**src/rtl/axis_gvp_vector_generator.sv**
```systemverilog
`default_nettype none
//==============================================================================
// axis_gvp_vector_generator: GVP segment sequencer, saturating Xs/Ys/Zs/U
// integrators on AXI-Stream. Optional GVP_REPEAT_EN adds per-segment repeats.
// Revision: 1.0
//==============================================================================
module axis_gvp_vector_generator #(
  parameter int SAXIS_TDATA_WIDTH = 32,
  parameter int DECI_WIDTH        = 16,
  parameter int SEG_CNT_WIDTH     = 16
) (
  input  logic                                a_clk,
  input  logic                                reset,
  input  logic                                start,
  input  logic                                abort,
  input  logic                                home,
  input  logic signed [SAXIS_TDATA_WIDTH-1:0] vec_dx,
  input  logic signed [SAXIS_TDATA_WIDTH-1:0] vec_dy,
  input  logic signed [SAXIS_TDATA_WIDTH-1:0] vec_dz,
  input  logic signed [SAXIS_TDATA_WIDTH-1:0] vec_du,
  input  logic [31:0]                         vec_nsteps,
  input  logic [DECI_WIDTH-1:0]               vec_decii,
`ifdef GVP_REPEAT_EN
  input  logic [15:0]                         vec_repeat,
`endif
  input  logic                                vec_valid,
  output logic                                vec_ready,
  output logic [SAXIS_TDATA_WIDTH-1:0]        M_AXIS_Xs_tdata,
  output logic [SAXIS_TDATA_WIDTH-1:0]        M_AXIS_Ys_tdata,
  output logic [SAXIS_TDATA_WIDTH-1:0]        M_AXIS_Zs_tdata,
  output logic [SAXIS_TDATA_WIDTH-1:0]        M_AXIS_U_tdata,
  output logic                                M_AXIS_Xs_tvalid,
  output logic                                M_AXIS_Ys_tvalid,
  output logic                                M_AXIS_Zs_tvalid,
  output logic                                M_AXIS_U_tvalid,
  output logic                                step_strobe,
  output logic                                segment_end,
  output logic                                busy,
  output logic [SEG_CNT_WIDTH-1:0]            seg_count
);

  localparam int W = SAXIS_TDATA_WIDTH;
  localparam logic signed [W:0] SAT_HI = {2'b00, {(W-1){1'b1}}};
  localparam logic signed [W:0] SAT_LO = -SAT_HI;

  typedef enum logic [1:0] {
    S_IDLE = 2'd0,
    S_LOAD = 2'd1,
    S_RUN  = 2'd2,
    S_END  = 2'd3
  } state_t;

  state_t state, state_nxt;

  logic                    buf_full;
  logic signed [W-1:0]     buf_dx, buf_dy, buf_dz, buf_du;
  logic [31:0]             buf_nsteps;
  logic [DECI_WIDTH-1:0]   buf_decii;
  logic signed [W-1:0]     act_dx, act_dy, act_dz, act_du;
  logic [DECI_WIDTH-1:0]   act_decii;
  logic [31:0]             step_cnt;
  logic [DECI_WIDTH-1:0]   deci_cnt;
  logic signed [W-1:0]     acc_x, acc_y, acc_z, acc_u;
`ifdef GVP_REPEAT_EN
  logic [15:0]             buf_repeat;
  logic [15:0]             rep_cnt;
  logic [31:0]             act_nsteps;
`endif

  logic accept, take_start, aborting, do_step, last_step;

  // 33-bit sum clamped symmetrically so an axis never wraps or flips sign
  function automatic logic signed [W-1:0] sat_add(input logic signed [W-1:0] a,
                                                  input logic signed [W-1:0] d);
    logic signed [W:0] s;
    s = $signed({a[W-1], a}) + $signed({d[W-1], d});
    if (s > SAT_HI)      return SAT_HI[W-1:0];
    else if (s < SAT_LO) return SAT_LO[W-1:0];
    else                 return s[W-1:0];
  endfunction

  assign vec_ready  = !buf_full && !reset;
  assign accept     = vec_valid && vec_ready;
  assign take_start = (state == S_IDLE) && start && buf_full;
  assign aborting   = abort && (state != S_IDLE);
  assign do_step    = (state == S_RUN) && (deci_cnt == '0) && !aborting;
  assign last_step  = do_step && (step_cnt == 32'd1);

  always_ff @(posedge a_clk) begin
    if (reset) state <= S_IDLE;
    else       state <= state_nxt;
  end

  always_comb begin
    state_nxt = state;
    case (state)
      S_IDLE: if (take_start) state_nxt = S_LOAD;
      S_LOAD: state_nxt = (buf_nsteps != '0) ? S_RUN : S_END;
      S_RUN:  if (last_step) state_nxt = S_END;
      S_END: begin
`ifdef GVP_REPEAT_EN
        if (rep_cnt != '0) state_nxt = (act_nsteps != '0) ? S_RUN : S_END;
        else               state_nxt = buf_full ? S_LOAD : S_IDLE;
`else
        state_nxt = buf_full ? S_LOAD : S_IDLE;
`endif
      end
      default: state_nxt = S_IDLE;
    endcase
    if (aborting) state_nxt = S_IDLE;
  end

  always_ff @(posedge a_clk) begin
    if (reset) begin
      buf_full    <= 1'b0;
      acc_x       <= '0;
      acc_y       <= '0;
      acc_z       <= '0;
      acc_u       <= '0;
      step_strobe <= 1'b0;
      segment_end <= 1'b0;
      seg_count   <= '0;
    end else begin
      step_strobe <= do_step;
      segment_end <= (state == S_END) && !aborting;

      if (accept) begin
        buf_full   <= 1'b1;
        buf_dx     <= vec_dx;
        buf_dy     <= vec_dy;
        buf_dz     <= vec_dz;
        buf_du     <= vec_du;
        buf_nsteps <= vec_nsteps;
        buf_decii  <= vec_decii;
`ifdef GVP_REPEAT_EN
        buf_repeat <= vec_repeat;
`endif
      end

      if (state == S_LOAD) begin
        buf_full  <= 1'b0;
        act_dx    <= buf_dx;
        act_dy    <= buf_dy;
        act_dz    <= buf_dz;
        act_du    <= buf_du;
        act_decii <= buf_decii;
        step_cnt  <= buf_nsteps;
        deci_cnt  <= buf_decii;
`ifdef GVP_REPEAT_EN
        act_nsteps <= buf_nsteps;
        rep_cnt    <= buf_repeat;
`endif
      end

      if (state == S_IDLE && home) begin
        acc_x <= '0;
        acc_y <= '0;
        acc_z <= '0;
        acc_u <= '0;
      end

      if (take_start) seg_count <= '0;

      if (state == S_RUN) begin
        if (deci_cnt == '0) deci_cnt <= act_decii;
        else                deci_cnt <= deci_cnt - DECI_WIDTH'(1);
      end

      if (do_step) begin
        acc_x    <= sat_add(acc_x, act_dx);
        acc_y    <= sat_add(acc_y, act_dy);
        acc_z    <= sat_add(acc_z, act_dz);
        acc_u    <= sat_add(acc_u, act_du);
        step_cnt <= step_cnt - 32'd1;
      end

      if (state == S_END && !aborting) begin
`ifdef GVP_REPEAT_EN
        // another pass re-arms the counters directly, skipping LOAD
        if (rep_cnt != '0) begin
          rep_cnt  <= rep_cnt - 16'd1;
          step_cnt <= act_nsteps;
          deci_cnt <= act_decii;
        end else begin
          seg_count <= seg_count + SEG_CNT_WIDTH'(1);
        end
`else
        seg_count <= seg_count + SEG_CNT_WIDTH'(1);
`endif
      end

      // abort discards any pending segment, even one offered this cycle
      if (aborting) buf_full <= 1'b0;
    end
  end

  assign busy             = (state != S_IDLE);
  assign M_AXIS_Xs_tdata  = acc_x;
  assign M_AXIS_Ys_tdata  = acc_y;
  assign M_AXIS_Zs_tdata  = acc_z;
  assign M_AXIS_U_tdata   = acc_u;
  assign M_AXIS_Xs_tvalid = 1'b1;
  assign M_AXIS_Ys_tvalid = 1'b1;
  assign M_AXIS_Zs_tvalid = 1'b1;
  assign M_AXIS_U_tvalid  = 1'b1;

endmodule
`default_nettype wire
```
**config.mk**
```make
export PLATFORM = asap7
export DESIGN_NAME = axis_gvp_vector_generator
export DESIGN_NICKNAME = d
export VERILOG_FILES = /design/src/rtl/axis_gvp_vector_generator.sv
export SDC_FILE = /design/constraint.sdc
export NUM_CORES = 1
export LEC_CHECK = 0
export BUFFER_PORTS_ARGS = -buffer_cell BUFx2_ASAP7_75t_R
export CAP_MARGIN = 20
export CELL_PAD_IN_SITES_DETAIL_PLACEMENT = 1
export CELL_PAD_IN_SITES_GLOBAL_PLACEMENT = 1
export CORE_MARGIN = 1
export CORE_UTILIZATION = 48
export CORNER = WC
export DETAILED_ROUTE_END_ITERATION = 12
export GPL_TIMING_DRIVEN = 0
export PLACE_DENSITY = 0.79
export SKIP_LAST_GASP = 1
export SYNTH_ARGS = -nofsm -noshare
export SYNTH_HDL_FRONTEND = slang
export SYNTH_SLANG_ARGS = --single-unit
```
**constraint.sdc**
```tcl
# times in ps, capacitances in fF
create_clock -name a_clk -period 1250 [get_ports a_clk]
set_clock_uncertainty 20 [all_clocks]
set_input_delay 375 -clock a_clk [delete_from_list [all_inputs] [get_ports a_clk]]
set_output_delay 375 -clock a_clk [all_outputs]
set_load 3 [all_outputs]
```
Word level (Yosys, flattened, before mapping)
Index checks and enable logic that the tools add are counted.

Add/sub/neg operators: 7. Magnitude comparators: 8. Equal/unequal tests: 6. Mux-type cells: 25. Bitwise logic cells: 1. Reduce and logical (&&, ||, !) cells: 28.

Operator list (count): 32-bit two-way mux (15); 32-bit by 32-bit adder with 33-bit output (4); 33-bit by 32-bit > comparator with 1-bit output, second input constant (4); 33-bit by 32-bit < comparator with 1-bit output, second input constant (4); 16-bit two-way mux (5); 32-bit by 1-bit equality test with 1-bit output, second input constant (1); 32-bit nonzero test (1); 32-bit by 1-bit subtractor with 32-bit output, second input constant (1); 16-bit by 1-bit adder with 16-bit output, second input constant (1); 16-bit logical NOT (1); 16-bit by 1-bit subtractor with 16-bit output, second input constant (1); 1-bit logical AND (10); 2-bit AND reduction (5); 2-bit nonzero test (5); 2-bit case mux with 4 select lines (1); 2-bit equality test, second input constant (2); 2-bit two-way mux (2); 2-bit inequality test, second input constant (2); 1-bit logical NOT (3); 3-bit OR reduction (1); 2-bit by 1-bit equality test with 1-bit output, second input constant (1); 2-bit logical NOT (1); 1-bit two-way mux (2); 2-bit OR reduction (1); 1-bit NOT (1).

Register bits after elaboration: 517. Input bits: 182. Output and inout bits: 152. Logic and storage cells: 97.

Depth between registers and ports, before layout
Gate-level depths: netlist (run 1).

Depth in word-level cells: 7. Gate-level depth with buffers: 20. Gate-level depth less buffers: 17.

Worst setup path after synthesis (run 1)
No wires, ideal clock.

Path kind: register to register. Start point: register act_du[1]. End point: register acc_u[9] (netlist: M_AXIS_U_tdata[9]). Data arrival time: 1026.5 ps. Slack: 195.1 ps. Cell stages (with the launch flop): 18. Period minus slack after synthesis: 1054.9 ps. Cells stage by stage: DFFHQNx1 OA211x2 OR5x1 AO21x1 AO21x1 AO21x1 AND2x2 OA211x2 MAJx2 MAJx2 FAx1 NAND2x1 OR2x2 BUFx2 BUFx2 OAI21x1 AO32x1 BUFx2.

Longest elaborated chain between the ends: 5. Elaborated cells between the ends (all ways): 6. Those cells by class: add/sub (1); order compare (2); mux (3).

RTL lines: start: declaration (line 59) `logic signed [W-1:0] act_dx, act_dy, act_dz, act_du;`; start signal: assignment (line 145) `act_du <= buf_du;`; 32-bit by 32-bit adder with 33-bit output (*) (line 76) `s = $signed({a[W-1], a}) + $signed({d[W-1], d});`; 33-bit by 32-bit < comparator with 1-bit output (line 78) `else if (s < SAT_LO) return SAT_LO[W-1:0];`; 32-bit two-way mux (line 78); 32-bit two-way mux (*) (line 77) `if (s > SAT_HI) return SAT_HI[W-1:0];`; 32-bit two-way mux (*) (line 169) `if (do_step) begin`; end signal: assignment (line 173) `acc_u <= sat_add(acc_u, act_du);`; end: declaration (line 63) `logic signed [W-1:0] acc_x, acc_y, acc_z, acc_u;`.

Mark *: on every way between the ends. The rest lies on a longest branch, timed or not. A chain may end at the register's enable or synchronous reset.

Worst setup path in the final report (run 1)
Start point: register act_du[1]. End point: register acc_u[16] (netlist: M_AXIS_U_tdata[16]).

The elaborated chain is that of the path after synthesis.

==> summary.md, run 1 <==
| Metric | Value |
|---|---|
| Routed vias/inst | 8.05 |
| First-pass GRT wire length | 17.9 mm |
| MaxCap Viol Count | 0 |
| Worst R2R Path Depth | 17 |
| Initial cell density of the core | 0.486 |
| Max-slew violations | 0 |
| TritonCTS Sinks | 517 |
| Ant. Diodes | 0 |
| Req. time, crit path | 1354 ps |
| Register area share after synthesis | 0.331 |
| P_sw | 530 uW |
| Setup violators final | 0 |
| Arrival time at the worst endpoint | 1303 ps |
| Synthesis warning total | 1 |
| Setup TNS | 0 ps |
| Total GRT Usage | 0.132 |
| Core region area | 937 um2 |
| Top_reg_cell synth | DFFHQNx1 |
| CTS clk-pin slew, worst paths | 23 ps |
| Gate Count Post-Synth | 3516 |
| Post-route DRC | 0 |
| Worst min path class | reg -> reg |
| Switching part of the total power | 0.343 |
| CP Capture Type | register |
| Finished Cell Area | 503 um2 |
| Die span in y | 32.8 um |
| Post-CTS sizing | 0 |
| M3 WL post-DR | 5.73 mm |
| H-tree Lvls | 2 |
| Post-synth cell types | 44 |
| Sequential power share | 0.427 |
| Pwr Density | 3070 nW/um2 |
| Iteration-0 DRC Markers | 630 |
| Area Overhead vs Synth | 10.5% |
| GRT overflow | 0 |
| Total Wirelength | 12.2 mm |
| Layout cell share with drive strength beyond 1 | 0.405 |
| Worst slew pin tran | 275 ps |
| Hold-critical path depth | 1 |
| DRT antenna net count | 0 |
| Num CTS Buffers | 34 |
| Final Hold Fails | 0 |
| Core Rows | 113 |
| P_int | 1.01 mW |
| Asr flop ratio synth | 0 |
| Setup Buffers After CTS | 0 |
| Final GP Congestion | 0.611 |
| Area post-placement | 488 um2 |
| CP Class | reg -> reg |
| Root buf cell | BUFx8 |
| Max-slew headroom at the worst pin | 0.141 |
| RSZ-0062 raised after global routing | false |
| Post-synthesis xor/xnor area fraction | 0.0779 |
| Static leakage | 6730 nW |
| Final net count | 4074 |
| Die W | 32.8 um |
| Vias | 33800 |
| Crit path max fanout | 10 |
| Max VDD drop | 1.28 mV |
| Synthesized-area fraction occupied by adder cells | 0.0330 |
| Mean post-synth cell area | 0.130 um2 |
| Synthesis-stage register bit count | 517 |
| Wire length on M2 | 4.92 mm |
| Dpl hpwl | 9.71 mm |
| CTS tree | done |
| Vias in the first global route | 31400 |
| Clock buffer depth | 3 |
| Post-synthesis compound-gate area fraction | 0.281 |
| Hold-fix buffers, CTS | 0 |
| Power share of the clock group | 0.216 |
| DR WL/cell | 2.90 um |
| IO Count | 334 |
| Synthesized cell area | 456 um2 |
| Port Buffers | 329 |
| Die ar. | 1080 um2 |
| Main combinational cell family by area after synthesis | compound AO/OA/AOI/OAI gates |
| Startpoint Class | register |
| Number of detailed-route iterations in the first pass | 4 |
| M4 routed WL | 1.12 mm |
| Largest net degree at the start of global routing | 23 |
| Final worst-path cycle share | 0.959 |
| Logic pwr share | 0.357 |
| Worst skew pair latency | 137 ps |
| Fmax | 834 MHz |
| Status | finished clean |
| Simple-gate portion of the synthesized area | 0.217 |
| Min Tclk post-route | 1199 ps |
## critical path, stage by stage (launching register included)
cell and delay (ps):
DFFHQNx1 108, OA211x2 80, OR5x1 89, AO21x1 51
AO21x1 47, AO21x1 47, AND2x2 40, OA211x2 55
MAJx2 46, MAJx2 46, FAx1 158, NAND2x1 103
OR2x2 53, BUFx2 44, BUFx2 82, OAI21x1 31
AO32x1 51, BUFx3 28
## per-stage QoR
stage	hold slack (ps)	util	cells	power (mW)	setup WS, ps
finish	57.3	0.537	4192	1.55	51.0
global route	60.3	0.537	4192	1.60	26.3
CTS	57.4	0.537	4192	1.55	50.9
detailed placement	57.2	0.520	4131	1.22	76.4
global placement	57.3	0.520	4131	1.21	68.9
floorplan	54.1	-	3519	1.14	195
## final timing paths
check	slack, ps	to	start
worst min register to register	57	act_decii[7]$_DFFE_PP_	act_decii[7]$_DFFE_PP_
worst min-delay path	57	act_decii[7]$_DFFE_PP_	act_decii[7]$_DFFE_PP_
worst max register to register	51	M_AXIS_U_tdata[16]$_SDFFE_PP0P_	act_du[1]$_DFFE_PP_
worst max-delay path	51	M_AXIS_U_tdata[16]$_SDFFE_PP0P_	act_du[1]$_DFFE_PP_
## cells in the mapped netlist, types with 24 or more instances
master      n  area [um2]
NAND2x1   159        13.9
BUFx2     205        14.9
INVx1     251        11.0
OR5x1      27        3.15
AND3x1     75        6.56
XNOR2x2    87        14.0
AO221x1    48        7.00
MAJx2     102        13.4
AOI211x1   31        5.42
AND4x1     61        6.23
AND5x1     24        2.80
AO21x1    383        33.5
OA211x2    43        5.02
NOR2x1    237        20.7
OA21x2    172        17.6
OR3x1      69        6.04
DFFHQNx1  517         151
AO32x1     36        4.20
AOI21x1   181        21.1
OAI21x1    98        11.4
OR2x2     149        13.0
XOR2x2    132        21.2
AND2x2    232        20.3
## routing by layer
metal | track usage | up-vias | share of wire
M7 | 0.00119 | - | 0.00099
M4 | 0.0296 | 263 | 0.092
M2 | 0.323 | 19000 | 0.40
M3 | 0.264 | 1605 | 0.47
M1 | - | 12900 | -
M6 | 0 | 2 | 0
M5 | 0.0283 | 6 | 0.032
## cell families (layout without fill, tap and decap cells)
group / Yosys count / after routing
other cells: 1 / 4
fa+ha+maj: 110 / 110
flops: 517 / 517
xor+xnor: 221 / 221
simple gates: 1078 / 1078
compound gates: 1120 / 1120
buf+inv: 469 / 859
## cells in the final DEF, fill, tap and decap left out, drive strengths merged, types with 132 or more instances in the layout
| cell type | netlist | layout |
|---|---|---|
| AND2 | 233 | 233 |
| DFFHQN | 517 | 517 |
| AO21 | 383 | 383 |
| OR2 | 149 | 149 |
| NAND2 | 159 | 159 |
| BUF | 218 | 600 |
| XOR2 | 132 | 132 |
| OA21 | 172 | 172 |
| NOR2 | 237 | 237 |
| AOI21 | 181 | 181 |
| INV | 251 | 256 |
## final cells by class
type,instances,area (um2)
fillers,6487,434
plain buffers,218,16.2
tie cells,4,0.175
multi-input cells,2529,278
clock inverters,8,1.53
flip-flops and latches,517,151
well taps,283,8.25
repair buffers,329,24.0
clock buffers,53,14.0
inverters,251,11.0
## power groups by stage
stage | clock network [mW] | registers, mW | logic [mW]
2_1_floorplan | 0 | 0.656 | 0.484
5_1_grt | 0.349 | 0.669 | 0.577
3_5_place_dp | 0 | 0.673 | 0.548
4_1_cts | 0.336 | 0.661 | 0.550
3_3_place_gp | 0 | 0.672 | 0.543
6_report | 0.335 | 0.661 | 0.552
(Power assumes the default switching activity.)
==> inputs of run 2 (changes only) <==
--- a/config.mk
+++ b/config.mk
@@ -5,6 +5,7 @@
 export SDC_FILE = /design/constraint.sdc
 export NUM_CORES = 1
 export LEC_CHECK = 0
+export ABC_AREA = 0
 export BUFFER_PORTS_ARGS = -buffer_cell BUFx2_ASAP7_75t_R
 export CAP_MARGIN = 20
 export CELL_PAD_IN_SITES_DETAIL_PLACEMENT = 1
@@ -15,6 +16,7 @@
 export DETAILED_ROUTE_END_ITERATION = 12
 export GPL_TIMING_DRIVEN = 0
 export PLACE_DENSITY = 0.79
+export REMOVE_ABC_BUFFERS = 1
 export SKIP_LAST_GASP = 1
 export SYNTH_ARGS = -nofsm -noshare
 export SYNTH_HDL_FRONTEND = slang
==> run 2 against run 1 <==
Net effect: via count fell by 3.4%; hold slack improved by 0.53 ps; clock power fell by 11%; flip-flop and latch count did not move; final area fell by 0.41%; setup slack got worse by 11 ps; non-clock buffer count fell by 117; global-route usage fell by 1.6 points; maximum frequency fell by 0.88%; sequential share of layout area rose by 0.12 points; critical endpoint is now M_AXIS_U_tdata[4]$_SDFFE_PP0P_; highest routed layer is now M5.
==> summary.md, run 2 (synthesis results as in run 1) <==
| Metric | Value |
|---|---|
| Number of detailed-route iterations in the first pass | 4 (unchanged) |
| Most common cell on crit path | OR5x1 (was AO21x1) |
| Min Tclk post-route | 1210 ps (was 1199 ps) |
| CP Class | reg -> reg (unchanged) |
| Layout cell share with drive strength beyond 1 | 0.387 (was 0.405) |
| First-pass GRT wire length | 16.4 mm (was 17.9 mm) |
| Setup Buffers After CTS | 0 (unchanged) |
| Root buf cell | BUFx8 (unchanged) |
| Fillers | 6381 (was 6487) |
| Die ar. | 1080 um2 (unchanged) |
| Setup TNS | 0 ps (unchanged) |
| Final GP Congestion | 0.584 (was 0.611) |
| Final setup margin | 40.4 ps (was 51.0 ps) |
| Port Buffers | 329 (unchanged) |
| Worst skew pair latency | 153 ps (was 137 ps) |
| Delay-heaviest family, CP | simple AND/OR/NAND/NOR gates (was compound AO/OA/AOI/OAI gates) |
| CP Capture Type | register (unchanged) |
| Area Overhead vs Synth | 10.1% (was 10.5%) |
| Total Wirelength | 10.7 mm (was 12.2 mm) |
| Total GRT Usage | 0.116 (was 0.132) |
| Setup violators final | 0 (unchanged) |
| RSZ-0062 raised after global routing | false (unchanged) |
| Hold-fix buffers, CTS | 0 (unchanged) |
| Crit path buf inv count | 0 (was 3) |
| Dpl hpwl | 8.50 mm (was 9.71 mm) |
| Final Hold Fails | 0 (unchanged) |
| Worst slew pin tran | 306 ps (was 275 ps) |
| Reg-to-Reg Start | M_AXIS_U_tdata[2]$_SDFFE_PP0P_ (was act_du[1]$_DFFE_PP_) |
| Ant. Diodes | 0 (unchanged) |
| Pwr Density | 3000 nW/um2 (was 3070 nW/um2) |
| DRT antenna net count | 0 (unchanged) |
| H-tree Lvls | 1 (was 2) |
| Fmax | 827 MHz (was 834 MHz) |
| Max-slew headroom at the worst pin | 0.0445 (was 0.141) |
| Post-route DRC | 0 (unchanged) |
| Slowest CP cell | OR5x2 (was FAx1) |
| TritonCTS Sinks | 517 (unchanged) |
| Startpoint Class | register (unchanged) |
| DR WL/cell | 2.63 um (was 2.90 um) |
| Die W | 32.8 um (unchanged) |
| CTS clk-pin slew, worst paths | 24 ps (was 23 ps) |
| Slowest Stage Delay on Critical Path | 136 ps (was 158 ps) |
| Routed vias/inst | 8.02 (was 8.05) |
| Crit path max fanout | 17 (was 10) |
| Final worst-path cycle share | 0.968 (was 0.959) |
| Post-CTS sizing | 0 (unchanged) |
| Vias in the first global route | 30800 (was 31400) |
| Static leakage | 6850 nW (was 6730 nW) |
| Hold_sp | act_decii[0]$_DFFE_PP_ (was act_decii[7]$_DFFE_PP_) |
| Worst min path class | reg -> reg (unchanged) |
| Initial cell density of the core | 0.486 (unchanged) |
| CTS tree | done (unchanged) |
| Place WS | 0.878 ps (was 76.4 ps) |
| Most common cell after layout, fill and taps aside | DFFHQNx1 (was BUFx2) |
| Tot Pwr | 1.51 mW (was 1.55 mW) |
| Max-slew violations | 0 (unchanged) |
| Commonest cells after routing, fill and taps aside | 517 x DFFHQNx1, 382 x AO21x1, 336 x BUFx2 (was 537 x BUFx2, 517 x DFFHQNx1, 383 x AO21x1) |
| Clock buffer depth | 3 (unchanged) |
| GRT overflow | 0 (unchanged) |
| Num CTS Buffers | 31 (was 34) |
| Status | finished clean (unchanged) |
| Core Rows | 113 (unchanged) |
| MaxCap Viol Count | 0 (unchanged) |
| Largest net degree at the start of global routing | 45 (was 23) |
| Max VDD drop | 1.29 mV (was 1.28 mV) |
| CP Launch Point | M_AXIS_U_tdata[2]$_SDFFE_PP0P_ (was act_du[1]$_DFFE_PP_) |
| Final net count | 3954 (was 4074) |
| Die span in y | 32.8 um (unchanged) |
| Crit path cell chain | OA222x2, OR5x1, AO21x1, AO21x1, AO21x1, AND2x2, OA211x2, MAJx2, MAJx2, FAx1, OR5x1, OR4x1, OR5x1, OR5x1, OR5x2, AND2x4, AO221x1 (was OA211x2, OR5x1, AO21x1, AO21x1, AO21x1, AND2x2, OA211x2, MAJx2, MAJx2, FAx1, NAND2x1, OR2x2, BUFx2, BUFx2, OAI21x1, AO32x1, BUFx3) |
| IO Count | 334 (unchanged) |
| Core region area | 937 um2 (unchanged) |
| Arrival time at the worst endpoint | 1330 ps (was 1303 ps) |
| Iteration-0 DRC Markers | 692 (was 630) |
| Vias | 32600 (was 33800) |
| Req. time, crit path | 1370 ps (was 1354 ps) |
## run 2: worst reg2reg max path, stage delays in order, from the launching register on
cell and delay (ps):
DFFHQNx1 118, OA222x2 66, OR5x1 44, AO21x1 54
AO21x1 52, AO21x1 44, AND2x2 43, OA211x2 49
MAJx2 40, MAJx2 40, FAx1 78, OR5x1 90
OR4x1 67, OR5x1 75, OR5x1 74, OR5x2 136
AND2x4 65, AO221x1 47
## run 2: power breakdown
group	internal (mW)	switching [mW]
Clock	0.157	0.140
Combinational	0.275	0.262
Sequential	0.550	0.117
## run 2: stage by stage
stage,instance area (um2),utilization,instances,hold slack (ps)
6_report,501,0.535,4070,57.8
5_1_grt,501,0.535,4070,61.6
4_1_cts,501,0.535,4070,58.5
3_5_place_dp,488,0.521,4014,57.6
3_3_place_gp,472,0.503,3913,57.1
2_1_floorplan,439,-,3301,54.1
## run 2: path summary, 6_finish.rpt
| check | slack [ps] | endpoint | depth (start not counted) |
|---|---|---|---|
| max | 40 | M_AXIS_U_tdata[4]$_SDFFE_PP0P_ | 17 |
| min | 58 | act_decii[0]$_DFFE_PP_ | 1 |
| max reg2reg | 40 | M_AXIS_U_tdata[4]$_SDFFE_PP0P_ | 17 |
| min reg2reg | 58 | act_decii[0]$_DFFE_PP_ | 1 |
## run 2: layout make-up
class / instances / area (um2) / share of cell area
Multi-Input combinational cell: 2529 / 278 / 0.554
Sequential cell: 517 / 151 / 0.301
Timing Repair Buffer: 430 / 40.6 / 0.0810
Clock buffer: 46 / 11.7 / 0.0234
Inverter: 251 / 11.0 / 0.0220
Tap cell: 283 / 8.25 / 0.0165
Clock inverter: 10 / 1.30 / 0.00259
Tie cell: 4 / 0.175 / 0.000349
## run 2: metal layers
metal  GRT usage  wire length [um]  share of wire  vias up
M1             -                 -              -    12700
M2         0.276              4350           0.41    18300
M3         0.242              5170           0.48     1410
M4        0.0243               862          0.081      282
M5        0.0216               318          0.030        0
M6             0                 0              0        0
M7             0                 0              0        -
==> inputs of run 3 (changes only) <==
--- a/config.mk
+++ b/config.mk
@@ -11,11 +11,12 @@
 export CELL_PAD_IN_SITES_DETAIL_PLACEMENT = 1
 export CELL_PAD_IN_SITES_GLOBAL_PLACEMENT = 1
 export CORE_MARGIN = 1
-export CORE_UTILIZATION = 48
+export CORE_UTILIZATION = 44
 export CORNER = WC
 export DETAILED_ROUTE_END_ITERATION = 12
 export GPL_TIMING_DRIVEN = 0
-export PLACE_DENSITY = 0.79
+export MAX_ROUTING_LAYER = M5
+export PLACE_DENSITY = 0.77
 export REMOVE_ABC_BUFFERS = 1
 export SKIP_LAST_GASP = 1
 export SYNTH_ARGS = -nofsm -noshare
==> constraint.sdc (replaced) <==
# times in ps, capacitances in fF
create_clock -name a_clk -period 1045 [get_ports a_clk]
set_clock_uncertainty 20 [all_clocks]
set_input_delay 313.5 -clock a_clk [delete_from_list [all_inputs] [get_ports a_clk]]
set_output_delay 313.5 -clock a_clk [all_outputs]
set_load 3 [all_outputs]
==> run 3 against run 2 <==
Net effect: combinational power increased by 23%; core utilization decreased by 3.9 points; die area up 8.5%; power is 23% higher; clock power rose by 31%; via count shrank 0.44%; maximum frequency is 17% higher; sequential power increased by 19%; first-iteration DRC count down 1.0%; critical path type unchanged.
==> summary.md, run 3 (synthesis results as in run 1) <==
| Metric | Value |
|---|---|
| Max VDD drop | 2.09 mV (was 1.29 mV) |
| Dpl hpwl | 8.66 mm (was 8.50 mm) |
| Most common cell after layout, fill and taps aside | DFFHQNx1 (unchanged) |
| Reg-to-Reg Start | M_AXIS_U_tdata[1]$_SDFFE_PP0P_ (was M_AXIS_U_tdata[2]$_SDFFE_PP0P_) |
| H-tree Lvls | 1 (unchanged) |
| Ant. Diodes | 0 (unchanged) |
| Routed vias/inst | 7.86 (was 8.02) |
| Hold-fix buffers, CTS | 0 (unchanged) |
| Static leakage | 6980 nW (was 6850 nW) |
| Num CTS Buffers | 31 (unchanged) |
| Power share of the clock group | 0.210 (was 0.197) |
| Req. time, crit path | 1154 ps (was 1370 ps) |
| Switching part of the total power | 0.342 (was 0.344) |
| Number of detailed-route iterations in the first pass | 4 (unchanged) |
| Vias in the first global route | 30700 (was 30800) |
| Max-slew headroom at the worst pin | 0.0626 (was 0.0445) |
| Hold_sp | act_decii[9]$_DFFE_PP_ (was act_decii[0]$_DFFE_PP_) |
| Setup TNS | 0 ps (unchanged) |
| Final net count | 4004 (was 3954) |
| Crit path max fanout | 7 (was 17) |
| IO Count | 334 (unchanged) |
| RSZ-0062 raised after global routing | true (was false) |
| Die W | 34.2 um (was 32.8 um) |
| Final Hold Fails | 0 (unchanged) |
| M4 routed WL | 802 um (was 862 um) |
| Crit path cell chain | OA222x2, OR5x1, AO21x2, AO21x1, AO21x1, AND2x2, OA211x2, MAJx2, MAJx2, FAx1, OR5x1, OR4x1, OR5x1, OR5x1, OR5x2, BUFx6f, AOI21x1, AO21x1 (was OA222x2, OR5x1, AO21x1, AO21x1, AO21x1, AND2x2, OA211x2, MAJx2, MAJx2, FAx1, OR5x1, OR4x1, OR5x1, OR5x1, OR5x2, AND2x4, AO221x1) |
| Die span in y | 34.2 um (was 32.8 um) |
| Clock buffer depth | 3 (unchanged) |
| Hold Path End | act_decii[9]$_DFFE_PP_ (was act_decii[0]$_DFFE_PP_) |
| Worst min path class | reg -> reg (unchanged) |
| Vias | 32500 (was 32600) |
| Root buf cell | BUFx8 (unchanged) |
| DRT antenna net count | 0 (unchanged) |
| Logic pwr share | 0.360 (about the same) |
| Most common cell on crit path | OR5x1 (unchanged) |
| First-pass GRT wire length | 16.6 mm (was 16.4 mm) |
| Slowest Stage Delay on Critical Path | 102 ps (was 136 ps) |
| Core Rows | 118 (was 113) |
| Layout cell share with drive strength beyond 1 | 0.396 (was 0.387) |
| Initial cell density of the core | 0.445 (was 0.486) |
| Fmax | 971 MHz (was 827 MHz) |
| Total Wirelength | 11.0 mm (was 10.7 mm) |
| Post-route DRC | 0 (unchanged) |
| Status | finished clean (unchanged) |
| P_int | 1.21 mW (was 981 uW) |
| Crit path buf inv count | 1 (was 0) |
| Worst R2R Path Depth | 18 (was 17) |
| MaxCap Viol Count | 0 (unchanged) |
| Min Tclk post-route | 1030 ps (was 1210 ps) |
| Setup violators final | 0 (unchanged) |
| Final worst-path cycle share | 0.986 (was 0.968) |
| Delay-heaviest family, CP | simple AND/OR/NAND/NOR gates (unchanged) |
| P_sw | 632 uW (was 519 uW) |
| CP Class | reg -> reg (unchanged) |
| FF-to-FF setup slack | 15 ps (was 40 ps) |
| Place WS | -149 ps (was 0.878 ps) |
| R2r endpoint | M_AXIS_U_tdata[0]$_SDFFE_PP0P_ (was M_AXIS_U_tdata[4]$_SDFFE_PP0P_) |
| Final setup margin | 14.8 ps (was 40.4 ps) |
| TritonCTS Sinks | 517 (unchanged) |
| GRT overflow | 0 (unchanged) |
| DR WL/cell | 2.67 um (was 2.63 um) |
| Final GP Congestion | 0.653 (was 0.584) |
| Sequential power share | 0.430 (was 0.443) |
| Largest net degree at the start of global routing | 45 (unchanged) |
| Startpoint Class | register (unchanged) |
| Port Buffers | 329 (unchanged) |
| Commonest cells after routing, fill and taps aside | 517 x DFFHQNx1, 381 x AO21x1, 374 x BUFx2 (was 517 x DFFHQNx1, 382 x AO21x1, 336 x BUFx2) |
| Worst skew pair latency | 158 ps (was 153 ps) |
| M3 WL post-DR | 5.34 mm (was 5.17 mm) |
| Core region area | 1020 um2 (was 937 um2) |
| Total GRT Usage | 0.143 (was 0.116) |
| Die ar. | 1170 um2 (was 1080 um2) |
| Worst slew pin tran | 300 ps (was 306 ps) |
| CP Capture Type | register (unchanged) |
| Arrival time at the worst endpoint | 1139 ps (was 1330 ps) |
| Iteration-0 DRC Markers | 685 (was 692) |
| CTS clk-pin slew, worst paths | 25 ps (was 24 ps) |
| Slowest CP cell | DFFHQNx1 (was OR5x2) |
| Hold-critical path depth | 1 (unchanged) |
| CTS tree | done (unchanged) |
| Max-slew violations | 0 (unchanged) |
| Pwr Density | 3650 nW/um2 (was 3000 nW/um2) |
| Area Overhead vs Synth | 11.4% (was 10.1%) |
| Wire length on M2 | 4.62 mm (was 4.35 mm) |
run 3: cell count changes in the layout (fill, tap and decap cells not counted), sizes merged:
cell,before,now
BUF,476,525
CKINVDC,2,0
INV,259,263
run 3: per-stage QoR:
step	area, um2	hold slack (ps)	utilization	total power, mW	instances
final	507	57.2	0.496	1.85	4134
after detailed placement	489	57.9	0.478	1.46	4029
after CTS	506	58.0	0.494	1.85	4116
after floorplan	439	54.1	-	1.38	3301
after global routing	507	59.3	0.496	1.91	4134
after global placement	472	57.2	0.461	1.48	3926
run 3: area by class of cell:
type,instances,area (um2)
Clock buffer,45,13.1
Clock inverter,12,1.08
Fill cell,6735,516
Inverter,251,11.0
Multi-Input combinational cell,2529,278
Sequential cell,517,151
Tap cell,296,8.63
Tie cell,4,0.175
Timing Repair Buffer,480,44.8
run 3: worst reg2reg max path: cells and delay by family (launching register included):
family / cells / stage delay (ps)
AOI/OAI and AO/OA: 7 / 283
adders and majority gates: 3 / 112
buffers and inverters: 1 / 40
DFF: 1 / 102
and+or+nand+nor: 7 / 449
run 3: what timing repair did:
action / 4_1_cts / 5_1_grt
setup endpoints to repair: 30 / 36
setup buffers: 30 / 18
pin swaps: 12 / 14
resized for setup: 1 / 3
run 3: worst max-delay path by stage:
stage / endpoint / cells past startpoint / slack, ps / from
2_1_floorplan: buf_decii[0]$_DFFE_PP_ / 4 / -1709 / reset
4_1_cts: M_AXIS_U_tdata[0]$_SDFFE_PP0P_ / 18 / 4 / M_AXIS_U_tdata[1]$_SDFFE_PP0P_
5_1_grt: M_AXIS_U_tdata[0]$_SDFFE_PP0P_ / 18 / -12 / M_AXIS_U_tdata[8]$_SDFFE_PP0P_
3_5_place_dp: M_AXIS_U_tdata[10]$_SDFFE_PP0P_ / 17 / -149 / M_AXIS_U_tdata[2]$_SDFFE_PP0P_
3_3_place_gp: buf_du[12]$_DFFE_PP_ / 5 / -2620 / reset
6_report: M_AXIS_U_tdata[0]$_SDFFE_PP0P_ / 18 / 15 / M_AXIS_U_tdata[1]$_SDFFE_PP0P_
run 3: layer usage:
| metal | up-vias | share of wire | GRT usage |
|---|---|---|---|
| M3 | 1316 | 0.48 | 0.228 |
| M2 | 18100 | 0.42 | 0.267 |
| M4 | 261 | 0.073 | 0.0200 |
| M6 | 0 | 0 | - |
| M7 | - | 0 | - |
| M1 | 12800 | - | - |
| M5 | 0 | 0.025 | 0.0176 |
run 3: power by group through the flow:
stage                     logic [mW]  registers, mW  clock network (mW)
after floorplan                0.585          0.794                   0
after global placement         0.663          0.816                   0
after detailed placement       0.646          0.815                   0
after CTS                      0.659          0.797               0.396
after global routing           0.697          0.807               0.411
final                          0.665          0.796               0.389
